**src/rtl/multicycle_pkg.sv**
```systemverilog
// Shared encodings for the multicycle MIPS control path and ALUControl.
// MULTICYCLE_CTRL_ILLEGAL_TRAP_EN adds the HALT state for unknown opcodes.
package multicycle_pkg;

  localparam int unsigned StateW = 4;

  localparam logic [5:0] OpRtype = 6'b000000;
  localparam logic [5:0] OpLw    = 6'b100011;
  localparam logic [5:0] OpSw    = 6'b101011;
  localparam logic [5:0] OpBeq   = 6'b000100;
  localparam logic [5:0] OpJ     = 6'b000010;
  localparam logic [5:0] OpAddi  = 6'b001000;

  typedef enum logic [StateW-1:0] {
    StReset  = 4'd0,
    StFetch  = 4'd1,
    StDecode = 4'd2,
    StMemAdr = 4'd3,
    StMemRd  = 4'd4,
    StMemWb  = 4'd5,
    StMemWr  = 4'd6,
    StExec   = 4'd7,
    StAluWb  = 4'd8,
    StBranch = 4'd9,
    StJump   = 4'd10,
    StAddiEx = 4'd11,
    StAddiWb = 4'd12
`ifdef MULTICYCLE_CTRL_ILLEGAL_TRAP_EN
    , StHalt = 4'd13
`endif
  } state_e;

  localparam logic [1:0] AluBRt      = 2'b00;
  localparam logic [1:0] AluBFour    = 2'b01;
  localparam logic [1:0] AluBSext    = 2'b10;
  localparam logic [1:0] AluBSextSh2 = 2'b11;

  localparam logic [1:0] AluOpAdd   = 2'b00;
  localparam logic [1:0] AluOpSub   = 2'b01;
  localparam logic [1:0] AluOpFunct = 2'b10;

  localparam logic [1:0] PcSrcAlu    = 2'b00;
  localparam logic [1:0] PcSrcAluOut = 2'b01;
  localparam logic [1:0] PcSrcJump   = 2'b10;

  typedef struct packed {
    logic       pcWrite;
    logic       pcWriteCond;
    logic       iorD;
    logic       memRead;
    logic       memWrite;
    logic       irWrite;
    logic       memToReg;
    logic       regDst;
    logic       regWrite;
    logic       aluSrcA;
    logic [1:0] aluSrcB;
    logic [1:0] aluOp;
    logic [1:0] pcSrc;
    logic       instrDone;
  } ctrl_t;

endpackage

```
**src/rtl/multicycle_ctrl_decode.sv**
```systemverilog
// Combinational state/opcode decode: control outputs and next state.
// With MULTICYCLE_CTRL_ILLEGAL_TRAP_EN unknown opcodes trap into HALT.
module multicycle_ctrl_decode
  import multicycle_pkg::*;
#(
  parameter int unsigned OP_W = 6
) (
  input  state_e            state,
  input  logic [OP_W-1:0]   opcode,
  input  logic              mem_ready,
  output state_e            state_d,
  output ctrl_t             ctrl
);

  localparam logic [OP_W-1:0] OpRtypeW = OP_W'(OpRtype);
  localparam logic [OP_W-1:0] OpLwW    = OP_W'(OpLw);
  localparam logic [OP_W-1:0] OpSwW    = OP_W'(OpSw);
  localparam logic [OP_W-1:0] OpBeqW   = OP_W'(OpBeq);
  localparam logic [OP_W-1:0] OpJW     = OP_W'(OpJ);
  localparam logic [OP_W-1:0] OpAddiW  = OP_W'(OpAddi);

  always_comb begin
    state_d = state;
    ctrl    = '0;
    unique case (state)
      StReset: state_d = StFetch;
      StFetch: begin
        ctrl.memRead = 1'b1;
        ctrl.aluSrcB = AluBFour;
        // IR and PC+4 only latch on the cycle memory actually returns the word
        ctrl.irWrite = mem_ready;
        ctrl.pcWrite = mem_ready;
        if (mem_ready) state_d = StDecode;
      end
      StDecode: begin
        ctrl.aluSrcB = AluBSextSh2;
        case (opcode)
          OpLwW, OpSwW: state_d = StMemAdr;
          OpRtypeW:     state_d = StExec;
          OpBeqW:       state_d = StBranch;
          OpJW:         state_d = StJump;
          OpAddiW:      state_d = StAddiEx;
          default: begin
`ifdef MULTICYCLE_CTRL_ILLEGAL_TRAP_EN
            state_d = StHalt;
`else
            state_d        = StFetch;
            ctrl.instrDone = 1'b1;
`endif
          end
        endcase
      end
      StMemAdr: begin
        ctrl.aluSrcA = 1'b1;
        ctrl.aluSrcB = AluBSext;
        state_d      = (opcode == OpSwW) ? StMemWr : StMemRd;
      end
      StMemRd: begin
        ctrl.memRead = 1'b1;
        ctrl.iorD    = 1'b1;
        if (mem_ready) state_d = StMemWb;
      end
      StMemWb: begin
        ctrl.regWrite  = 1'b1;
        ctrl.memToReg  = 1'b1;
        ctrl.instrDone = 1'b1;
        state_d        = StFetch;
      end
      StMemWr: begin
        ctrl.memWrite = 1'b1;
        ctrl.iorD     = 1'b1;
        if (mem_ready) begin
          ctrl.instrDone = 1'b1;
          state_d        = StFetch;
        end
      end
      StExec: begin
        ctrl.aluSrcA = 1'b1;
        ctrl.aluSrcB = AluBRt;
        ctrl.aluOp   = AluOpFunct;
        state_d      = StAluWb;
      end
      StAluWb: begin
        ctrl.regWrite  = 1'b1;
        ctrl.regDst    = 1'b1;
        ctrl.instrDone = 1'b1;
        state_d        = StFetch;
      end
      StBranch: begin
        ctrl.aluSrcA     = 1'b1;
        ctrl.aluSrcB     = AluBRt;
        ctrl.aluOp       = AluOpSub;
        ctrl.pcWriteCond = 1'b1;
        ctrl.pcSrc       = PcSrcAluOut;
        ctrl.instrDone   = 1'b1;
        state_d          = StFetch;
      end
      StJump: begin
        ctrl.pcWrite   = 1'b1;
        ctrl.pcSrc     = PcSrcJump;
        ctrl.instrDone = 1'b1;
        state_d        = StFetch;
      end
      StAddiEx: begin
        ctrl.aluSrcA = 1'b1;
        ctrl.aluSrcB = AluBSext;
        ctrl.aluOp   = AluOpAdd;
        state_d      = StAddiWb;
      end
      StAddiWb: begin
        ctrl.regWrite  = 1'b1;
        ctrl.instrDone = 1'b1;
        state_d        = StFetch;
      end
`ifdef MULTICYCLE_CTRL_ILLEGAL_TRAP_EN
      StHalt: state_d = StHalt;
`endif
      default: state_d = StFetch;
    endcase
  end

endmodule

```
**src/rtl/multicycle_ctrl.sv**
```systemverilog
// Multicycle MIPS control FSM: async-reset state register around the decode block.
// Define MULTICYCLE_CTRL_ILLEGAL_TRAP_EN to halt on unknown opcodes.
module multicycle_ctrl
  import multicycle_pkg::*;
#(
  parameter int unsigned OP_W    = 6,
  parameter int unsigned STATE_W = 4
) (
  input  logic               clk,
  input  logic               rst,
  input  logic [OP_W-1:0]    opcode,
  input  logic               mem_ready,
  output logic               pcWrite,
  output logic               pcWriteCond,
  output logic               iorD,
  output logic               memRead,
  output logic               memWrite,
  output logic               irWrite,
  output logic               memToReg,
  output logic               regDst,
  output logic               regWrite,
  output logic               aluSrcA,
  output logic [1:0]         aluSrcB,
  output logic [1:0]         aluOp,
  output logic [1:0]         pcSrc,
  output logic               instr_done,
  output logic [STATE_W-1:0] state
);

  state_e              state_q;
  state_e              state_d;
  ctrl_t               ctrl;
  logic [StateW-1:0]   stateBits;

  multicycle_ctrl_decode #(
    .OP_W(OP_W)
  ) u_decode (
    .state    (state_q),
    .opcode   (opcode),
    .mem_ready(mem_ready),
    .state_d  (state_d),
    .ctrl     (ctrl)
  );

  // Outputs decode straight from state_q, so reset clears every strobe immediately
  always_ff @(posedge clk or negedge rst) begin
    if (!rst) state_q <= StReset;
    else      state_q <= state_d;
  end

  assign stateBits   = state_q;
  assign state       = STATE_W'(stateBits);
  assign pcWrite     = ctrl.pcWrite;
  assign pcWriteCond = ctrl.pcWriteCond;
  assign iorD        = ctrl.iorD;
  assign memRead     = ctrl.memRead;
  assign memWrite    = ctrl.memWrite;
  assign irWrite     = ctrl.irWrite;
  assign memToReg    = ctrl.memToReg;
  assign regDst      = ctrl.regDst;
  assign regWrite    = ctrl.regWrite;
  assign aluSrcA     = ctrl.aluSrcA;
  assign aluSrcB     = ctrl.aluSrcB;
  assign aluOp       = ctrl.aluOp;
  assign pcSrc       = ctrl.pcSrc;
  assign instr_done  = ctrl.instrDone;

endmodule

```
**config.mk**
```make
export PLATFORM = asap7
export DESIGN_NAME = multicycle_ctrl
export DESIGN_NICKNAME = d
export VERILOG_FILES = /design/src/rtl/multicycle_pkg.sv /design/src/rtl/multicycle_ctrl_decode.sv /design/src/rtl/multicycle_ctrl.sv
export SDC_FILE = /design/constraint.sdc
export NUM_CORES = 1
export LEC_CHECK = 0
export BUFFER_PORTS_ARGS = -buffer_cell BUFx3_ASAP7_75t_R
export CAP_MARGIN = 10
export CORE_MARGIN = 1
export CORE_UTILIZATION = 35
export CORNER = TC
export CTS_CLUSTER_DIAMETER = 50
export CTS_CLUSTER_SIZE = 12
export DETAILED_ROUTE_END_ITERATION = 7
export HOLD_SLACK_MARGIN = 10.0
export MAX_ROUTING_LAYER = M5
export SLEW_MARGIN = 20
export SYNTH_ARGS = -nofsm -noshare
export SYNTH_HDL_FRONTEND = slang
export SYNTH_HIERARCHICAL = 1
export SYNTH_MINIMUM_KEEP_SIZE = 0
export SYNTH_SLANG_ARGS = --single-unit
export TNS_END_PERCENT = 50
```
**constraint.sdc**
```tcl
# times in ps, capacitances in fF
create_clock -name clk -period 240 [get_ports clk]
set_clock_uncertainty 15 [all_clocks]
set_input_delay 36 -clock clk [delete_from_list [all_inputs] [get_ports clk]]
set_output_delay 36 -clock clk [all_outputs]
set_load 5 [all_outputs]
```
==> impl_metrics.ini, run 1 <==
[layout]
antennaDiodeCount = 0
area_growth_pct = 86.1
largest_register_ffs = 4
multi_input_area_um2 = 6.53
register_area_um2 = 1.52
finalCoreUtilization_pct = 68.6
final_area_um2 = 16.7
drive_gt1_share_pct = 68.8
fill_cells = 146
final_nets = 155

[floorplan]
start_util_pct = 36.9
core_area_um2 = 24.4
die_x_um = 7.07
row_count = 18
dieArea_um2 = 50.0
ios = 30
die_y_um = 7.07

[timing]
min_period_over_period_pct = 116
setup-tns-final_ps = -419
final-setup-viol-count = 18
max_freq_mhz = 3610
rsz0062_at_grt = yes
setup_slack_ps = -37.3
relSlewSlack_pct = 89.1
finalMaxSlewViolations = 0
hold_slack_ps = 19.8
finalHoldViolations = 0
tightest_slew_ps = 35.0
timing.final.crit_period_ps = 277

[worst_setup_path]
setup.worst_path.start_class = flop
r2r_start = state[1]
reg2reg_depth = 7
crit_start = state[0]
r2r_setup_slack_ps = -16
cp.required_ps = 189
path_max_fanout = 5
cp.arrival_ps = 226
critPathMaxStageDelay_ps = 63
cp-endpoint = instr_done
timing.critical_path.slowest_stage_cell = DFFASRHQNx1
r2r_end = state[0]
path_class = flop to output pin
crit_chain = INVx3, INVx4, AND2x4, AO21x1, AO221x2, BUFx6f
critPathCaptureType = output pin

[clock_network]
clock_latency_ps = 35
root_buffer = BUFx2
clock-sinks = 4
path_clk_slew_ps = 10
cts_inserted_buffers = 3
clk_path_buf_depth = 2
cts_tree = built
htreeDepth = 1

[global_routing]
grt_pass1_wl_um = 413
grt_overflow = 0
grt_pass1_vias = 1003
gr-usage-all-layers_pct = 8.11
grt_max_degree = 10

[power_and_ir_drop]
p_per_area_nw_per_um2 = 29300
leakagePower_nw = 20.1
vdd_ir_drop_max_mv = 13.4
total_power_mw = 0.490

[routing]
drtAntennaViolNets = 0
drcViolationCount = 0
wl_um = 239
vias_per_cell = 5.40
vias = 972
drt_iter0_drc = 14
drt_pass1_iterations = 2
wl_per_cell_um = 1.33

[run_status]
violations = setup timing
status = complete, but fails checks

[synthesis]
yosysWarnings = 33
avgSynthCellArea_um2 = 0.103
synth_top_area_share_pct = 16.9
synth_area_um2 = 9.00
synth_cell_types = 25
synth_ff_type = DFFASRHQNx1
synthArstFlopShare_pct = 100
synth_top_area_cell = DFFASRHQNx1
ys_top_cells_by_area = DFFASRHQNx1 17%, AND2x2 13%, AO21x1 6.8%
ys_seq_elements = 4
synthCells = 87
seq_area_frac_synth_pct = 16.9

[placement]
gp_congestion = 0.529
place_area_um2 = 14.3
port_buffers = 29
dp_hpwl_um = 198

[hold_path]
hold_path.class = input pin to flop

[run]
maxCapViolCount = 0
==> how the worst min path moves through the flow <==
stage                         start        to  slack, ps  cells after the start
final                     opcode[2]  state[2]         20                      3
after floorplan                 rst  state[0]       -0.2                      0
after CTS                 opcode[2]  state[2]         19                      3
after global routing      opcode[2]  state[2]         20                      3
after global placement          rst  state[2]         14                      1
after detailed placement        rst  state[1]         14                      1
==> Yosys cell counts (all sizes together) (4+ instances only) <==
cell,instances
AND2,13
AND3,5
AO21,7
BUF,7
DFFASRHQN,4
INV,14
OA21,4
OR3,4
OR4,4
==> layout by cell type, fill, tap and decap left out, types with 2 or more instances in the layout <==
cell and count:
NOR2x1 2, INVx3 6, OR5x1 2, OAI21x1 2, NAND2x1 3, BUFx3 32
DFFASRHQNx1 4, OA211x2 3, OA21x2 4, INVx2 3, AND3x1 5, OR4x1 4
BUFx6f 23, TIEHIx1 4, INVx1 4, OR3x1 4, BUFx2 6, AND4x2 2
AND2x4 4, AOI211x1 2, AND2x2 9, AO21x1 6
==> cell type report <==
cell class / count / area share, %
Clock buffer: 3 / 1.31
Inverter: 14 / 5.23
Multi-Input combinational cell: 61 / 39.0
Sequential cell: 4 / 9.06
Tap cell: 36 / 6.27
Tie cell: 4 / 1.05
Timing Repair Buffer: 58 / 38.1
==> per-stage QoR <==
stage / setup slack, ps / instances
floorplan: -9.56 / 90
global placement: -10.0 / 169
detailed placement: -10.2 / 169
CTS: -37.4 / 177
global route: -42.3 / 180
finish: -37.3 / 180
==> cells by family (layout without fill, tap and decap cells) <==
family                   Yosys count  after routing  share of synthesized area, %
AO/OA/AOI/OAI                     20             20                          24.6
XOR/XNOR                           2              2                          3.57
adder cells (fa/ha/maj)            1              1                          1.46
buffers and inverters             21             75                          13.8
flip-flops                         4              4                          16.9
other                              1              4                         0.486
AND/OR/NAND/NOR                   38             38                          39.2
==> power breakdown <==
part / switching, mW / total, mW / internal (mW)
clock network: 0.00775 / 0.0203 / 0.0125
registers: 0.00588 / 0.0351 / 0.0292
logic: 0.205 / 0.435 / 0.229
==> what timing repair did <==
item,CTS,global route
endpoints found under the hold margin,4,0
cloned,0,0
resized for setup,35,14
setup endpoints to repair,20,21
pin swaps,5,1
setup buffers,2,3
hold buffers,3,0
==> per-layer routing <==
layer,part of all wire [%],routed length (µm),track usage [%],up-vias
M1,-,-,-,411
M2,38,91,12.9,486
M3,51,122,13.2,58
M4,7.1,17,2.42,17
M5,2.9,7,1.62,0
M6,0,0,-,0
M7,0,0,-,-
==> critical path: cells and delay by family (launching register included) <==
| family | cells | cell delay (ps) |
|---|---|---|
| buffers and inverters | 3 | 52 |
| and+or+nand+nor | 1 | 21 |
| AOI/OAI and AO/OA | 2 | 53 |
| DFF | 1 | 63 |
Note: power is estimated with default switching activity, not from simulation.
==> run 2: changes to the inputs <==
--- a/config.mk
+++ b/config.mk
@@ -7,7 +7,7 @@
 export LEC_CHECK = 0
 export BUFFER_PORTS_ARGS = -buffer_cell BUFx3_ASAP7_75t_R
 export CAP_MARGIN = 10
-export CORE_MARGIN = 1
+export CORE_MARGIN = 1.2
 export CORE_UTILIZATION = 35
 export CORNER = TC
 export CTS_CLUSTER_DIAMETER = 50
==> constraint.sdc (replaced) <==
# times in ps, capacitances in fF
create_clock -name clk -period 258 [get_ports clk]
set_clock_uncertainty 15 [all_clocks]
set_input_delay 38.7 -clock clk [delete_from_list [all_inputs] [get_ports clk]]
set_output_delay 38.7 -clock clk [all_outputs]
set_load 5 [all_outputs]
==> run 2 against run 1 <==
The run still ends with setup timing unresolved; critical endpoint unchanged; routed wire length is 7.1% higher; core utilization down 0.42 points; cell area is 0.61% lower; total power shrank 6.6%; flip-flop and latch count unchanged.
==> impl_metrics.ini, run 2 (synthesis gave the netlist of run 1 again) <==
[floorplan]
dieArea_um2 = 55.8
start_util_pct = 36.9
die_y_um = 7.47
row_count = 18
ios = 30
die_x_um = 7.47
core_area_um2 = 24.4

[power_and_ir_drop]
vdd_ir_drop_max_mv = 11.2
p_per_area_nw_per_um2 = 27500
leakagePower_nw = 19.6

[layout]
register_area_um2 = 1.52
largest_register_ffs = 4
layout_common_cells = 41 x BUFx3, 17 x BUFx6f, 9 x AND2x2
multi_input_area_um2 = 6.53
final_common_cell = BUFx3
area_growth_pct = 84.9
final_area_um2 = 16.6
fill_cells = 141
drive_gt1_share_pct = 68.0
final_nets = 158
antennaDiodeCount = 0

[global_routing]
grt_busiest_layer = M3
use_m4_pct = 1.38
grt.m2_usage_pct = 10.5
grt_pass1_vias = 953
grt_overflow = 0
grt_max_degree = 8
gr-usage-all-layers_pct = 7.09
use_m3_pct = 12.1
grt_pass1_wl_um = 414

[timing]
setup-tns-final_ps = -162
timing.final.crit_period_ps = 281
setup_slack_ps = -22.6
finalMaxSlewViolations = 0
final-setup-viol-count = 16
max_freq_mhz = 3560
relSlewSlack_pct = 89.6
tightest_slew_ps = 33.4
rsz0062_at_grt = yes
finalHoldViolations = 0
min_period_over_period_pct = 109

[worst_setup_path]
critPathCaptureType = output pin
cp-endpoint = instr_done
path_max_fanout = 5
setup.worst_path.start_class = flop
r2r_end = state[0]
reg2reg_depth = 7
r2r_start = state[1]
crit_start = state[0]
r2r_setup_slack_ps = 0.6
path_class = flop to output pin
cp.arrival_ps = 227
cp.required_ps = 204

[routing]
drtAntennaViolNets = 0
drt_pass1_iterations = 2
vias_per_cell = 5.54
wl_um = 256
drcViolationCount = 0
drt_iter0_drc = 13
vias = 1014
wl_per_cell_um = 1.40

[clock_network]
clock-sinks = 4
path_clk_slew_ps = 10
clock_latency_ps = 34
root_buffer = BUFx2
clk_path_buf_depth = 2
htreeDepth = 1
cts_inserted_buffers = 3
cts_tree = built

[run_status]
status = complete, but fails checks
violations = setup timing

[placement]
dp_hpwl_um = 200
port_buffers = 29
place_area_um2 = 13.7
gp_congestion = 0.504

[hold_path]
hold_path.class = input pin to asynchronous set/reset pin

[run]
maxCapViolCount = 0
## run 2: cell count changes in the layout (fill, tap and decap cells not counted)
cell,before,now
INVx2,3,2
INVx1,4,6
BUFx4f,0,1
BUFx2,6,5
BUFx6f,23,17
INVx4,1,0
BUFx3,32,41
## run 2: how the worst min path moves through the flow
stage               depth (start not counted)       end  slack (ps)  startpoint
global route                                3  state[1]          11         rst
global placement                            1  state[2]          16         rst
CTS                                         3  state[1]          11         rst
finish                                      3  state[1]          11         rst
floorplan                                   0  state[0]           3         rst
detailed placement                          1  state[1]          17         rst
## run 2: timing repair
action,4_1_cts,5_1_grt
pin swaps,1,3
setup endpoints to repair,16,18
cloned,0,0
hold buffers,2,0
hold endpoints to repair,4,0
setup buffers,10,5
gates resized for setup,21,16
## run 2: critical path, stage by stage (launching register included)
cell         delay [ps]
DFFASRHQNx1          62
INVx3                19
INVx3                12
AND2x4               23
AO21x1               20
AO221x2              35
BUFx6f               21
## run 2: routing by layer
| layer | routed length, µm | vias up |
|---|---|---|
| M7 | 0 | - |
| M6 | 0 | 0 |
| M5 | 11 | 0 |
| M4 | 17 | 17 |
| M3 | 133 | 53 |
| M2 | 93 | 527 |
| M1 | - | 417 |
## run 2: metrics by stage
step | setup WS [ps] | instances | hold WS [ps] | power [mW] | utilization [%]
final | -22.6 | 183 | 11.1 | 0.458 | 68.2
after global routing | -29.6 | 183 | 11.4 | 0.475 | 68.2
after CTS | -21.7 | 178 | 11.1 | 0.428 | 64.2
after detailed placement | 2.12 | 163 | 16.7 | 0.356 | 56.3
after global placement | 2.46 | 163 | 16.4 | 0.355 | 56.3
after floorplan | -0.912 | 90 | 2.54 | 0.255 | -
## run 2: power by group
part           switching, mW  internal, mW
registers            0.00516        0.0272
logic                  0.193         0.214
clock network        0.00698        0.0117
total                  0.205         0.253
## run 2: area by class of cell
cell class | count | area share (%)
Clock buffer | 3 | 1.31
Inverter | 14 | 4.91
Multi-Input combinational cell | 61 | 39.3
Sequential cell | 4 | 9.11
Tap cell | 36 | 6.31
Tie cell | 4 | 1.05
Timing Repair Buffer | 61 | 38.0
==> run 3: changes to the inputs <==
--- a/config.mk
+++ b/config.mk
@@ -8,13 +8,14 @@
 export BUFFER_PORTS_ARGS = -buffer_cell BUFx3_ASAP7_75t_R
 export CAP_MARGIN = 10
 export CORE_MARGIN = 1.2
-export CORE_UTILIZATION = 35
+export CORE_UTILIZATION = 45
 export CORNER = TC
 export CTS_CLUSTER_DIAMETER = 50
 export CTS_CLUSTER_SIZE = 12
 export DETAILED_ROUTE_END_ITERATION = 7
 export HOLD_SLACK_MARGIN = 10.0
 export MAX_ROUTING_LAYER = M5
+export PLACE_DENSITY = 0.76
 export SLEW_MARGIN = 20
 export SYNTH_ARGS = -nofsm -noshare
 export SYNTH_HDL_FRONTEND = slang
==> run 3 against run 2 <==
The run still ends with setup timing unresolved; cell area grew 2.6%; total power increased by 6.7%; global-route usage increased by 3.0 points; clock-buffer cell count stayed put; hold slack improved by 0.47 ps; via count is 13% higher; die area is 15% lower; largest power group unchanged.
==> impl_metrics.ini, run 3 (synthesis gave the netlist of run 1 again) <==
[run_status]
status = complete, but fails checks
violations = setup timing

[worst_setup_path]
cp.required_ps = 204
r2r_end = state[0]
setup.worst_path.start_class = flop
path_class = flop to output pin
critPathCaptureType = output pin
path_max_fanout = 5
r2r_setup_slack_ps = -10
cp.arrival_ps = 233
cp-endpoint = instr_done
crit_start = state[0]
r2r_start = state[1]
reg2reg_depth = 7

[timing]
tightest_slew_ps = 35.3
timing.final.crit_period_ps = 287
setup_slack_ps = -28.6
max_freq_mhz = 3490
finalMaxSlewViolations = 0
finalHoldViolations = 0
rsz0062_at_grt = yes
relSlewSlack_pct = 89.0
final-setup-viol-count = 19
setup-tns-final_ps = -276
min_period_over_period_pct = 111
hold_slack_ps = 11.5

[floorplan]
die_x_um = 6.87
ios = 30
row_count = 16
die_y_um = 6.87
core_area_um2 = 19.1
dieArea_um2 = 47.2
start_util_pct = 47.0

[power_and_ir_drop]
vdd_ir_drop_max_mv = 10.7
p_per_area_nw_per_um2 = 28600
leakagePower_nw = 21.1

[hold_path]
hold_path.class = input pin to asynchronous set/reset pin

[global_routing]
grt_max_degree = 10
grt_overflow = 0
grt_pass1_vias = 1030
grt_pass1_wl_um = 480
gr-usage-all-layers_pct = 10.1

[layout]
largest_register_ffs = 4
antennaDiodeCount = 0
layout_common_cells = 31 x BUFx3, 25 x BUFx6f, 8 x INVx3, 7 x AND2x2
final_common_cell = BUFx3
area_growth_pct = 89.8
final_nets = 157
final_area_um2 = 17.1
fill_cells = 76
drive_gt1_share_pct = 67.8

[routing]
wl_um = 371
drt_pass1_iterations = 4
drtAntennaViolNets = 0
vias_per_cell = 6.44
wl_per_cell_um = 2.08
vias = 1146
drcViolationCount = 0
drt_iter0_drc = 16

[clock_network]
path_clk_slew_ps = 12
root_buffer = BUFx2
cts_tree = built
clock-sinks = 4
clock_latency_ps = 36
htreeDepth = 1
clk_path_buf_depth = 2
cts_inserted_buffers = 3

[placement]
dp_hpwl_um = 200
gp_congestion = 0.538
place_area_um2 = 13.5
port_buffers = 29

[run]
maxCapViolCount = 0
-- run 3: cell count changes in the layout (fill, tap and decap cells not counted) --
cell and delta:
AND2x2 -2, AND2x4 +2, BUFx3 -10, BUFx4f +1, BUFx6f +8, INVx2 -2, INVx3 +2
-- run 3: timing repair --
item	in CTS	in global routing
resized for setup	42	13
setup endpoints to repair	17	20
setup buffers	11	4
pin swaps	3	4
hold buffers	2	0
endpoints found under the hold margin	4	0
-- run 3: layer usage --
layer	GRT usage (%)	routed length [µm]
M2	13.3	118
M3	18.7	204
M4	1.37	34
M5	3.61	13
M6	-	0
M7	-	0
-- run 3: per-stage QoR --
| step | setup WS [ps] | utilization (%) | power (mW) | cells |
|---|---|---|---|---|
| floorplan | -0.912 | - | 0.255 | 90 |
| global placement | 3.04 | 70.8 | 0.351 | 158 |
| detailed placement | 2.70 | 70.8 | 0.353 | 158 |
| CTS | -22.6 | 85.3 | 0.450 | 174 |
| global route | -36.2 | 89.3 | 0.502 | 178 |
| finish | -28.6 | 89.3 | 0.489 | 178 |
-- run 3: power by group --
part	internal, mW	total (mW)	switching (mW)
Combinational	0.226	0.435	0.209
Sequential	0.0271	0.0330	0.00586
Clock	0.0117	0.0204	0.00871
-- run 3: final cells by class --
| cell class | count | area, µm² | area share, % |
|---|---|---|---|
| repair buffers | 60 | 6.74 | 39.5 |
| well taps | 32 | 0.933 | 5.47 |
| flip-flops and latches | 4 | 1.52 | 8.88 |
| inverters | 14 | 0.846 | 4.95 |
| multi-input cells | 61 | 6.65 | 38.9 |
| tie cells | 4 | 0.175 | 1.02 |
| clock buffers | 3 | 0.219 | 1.28 |
-- run 3: how the worst min path moves through the flow --
stage	startpoint	to	cells past startpoint
2_1_floorplan	rst	state[0]	0
3_3_place_gp	rst	state[3]	1
3_5_place_dp	rst	state[3]	1
4_1_cts	rst	state[0]	3
5_1_grt	rst	state[2]	3
6_report	rst	state[2]	3
-- run 3: worst max-delay path, cell delays in order, from the launching register on --
cell and delay (ps):
DFFASRHQNx1 63, INVx3 21, INVx3 11, AND2x4 22, AO21x1 20, AO221x2 35, BUFx6f 21
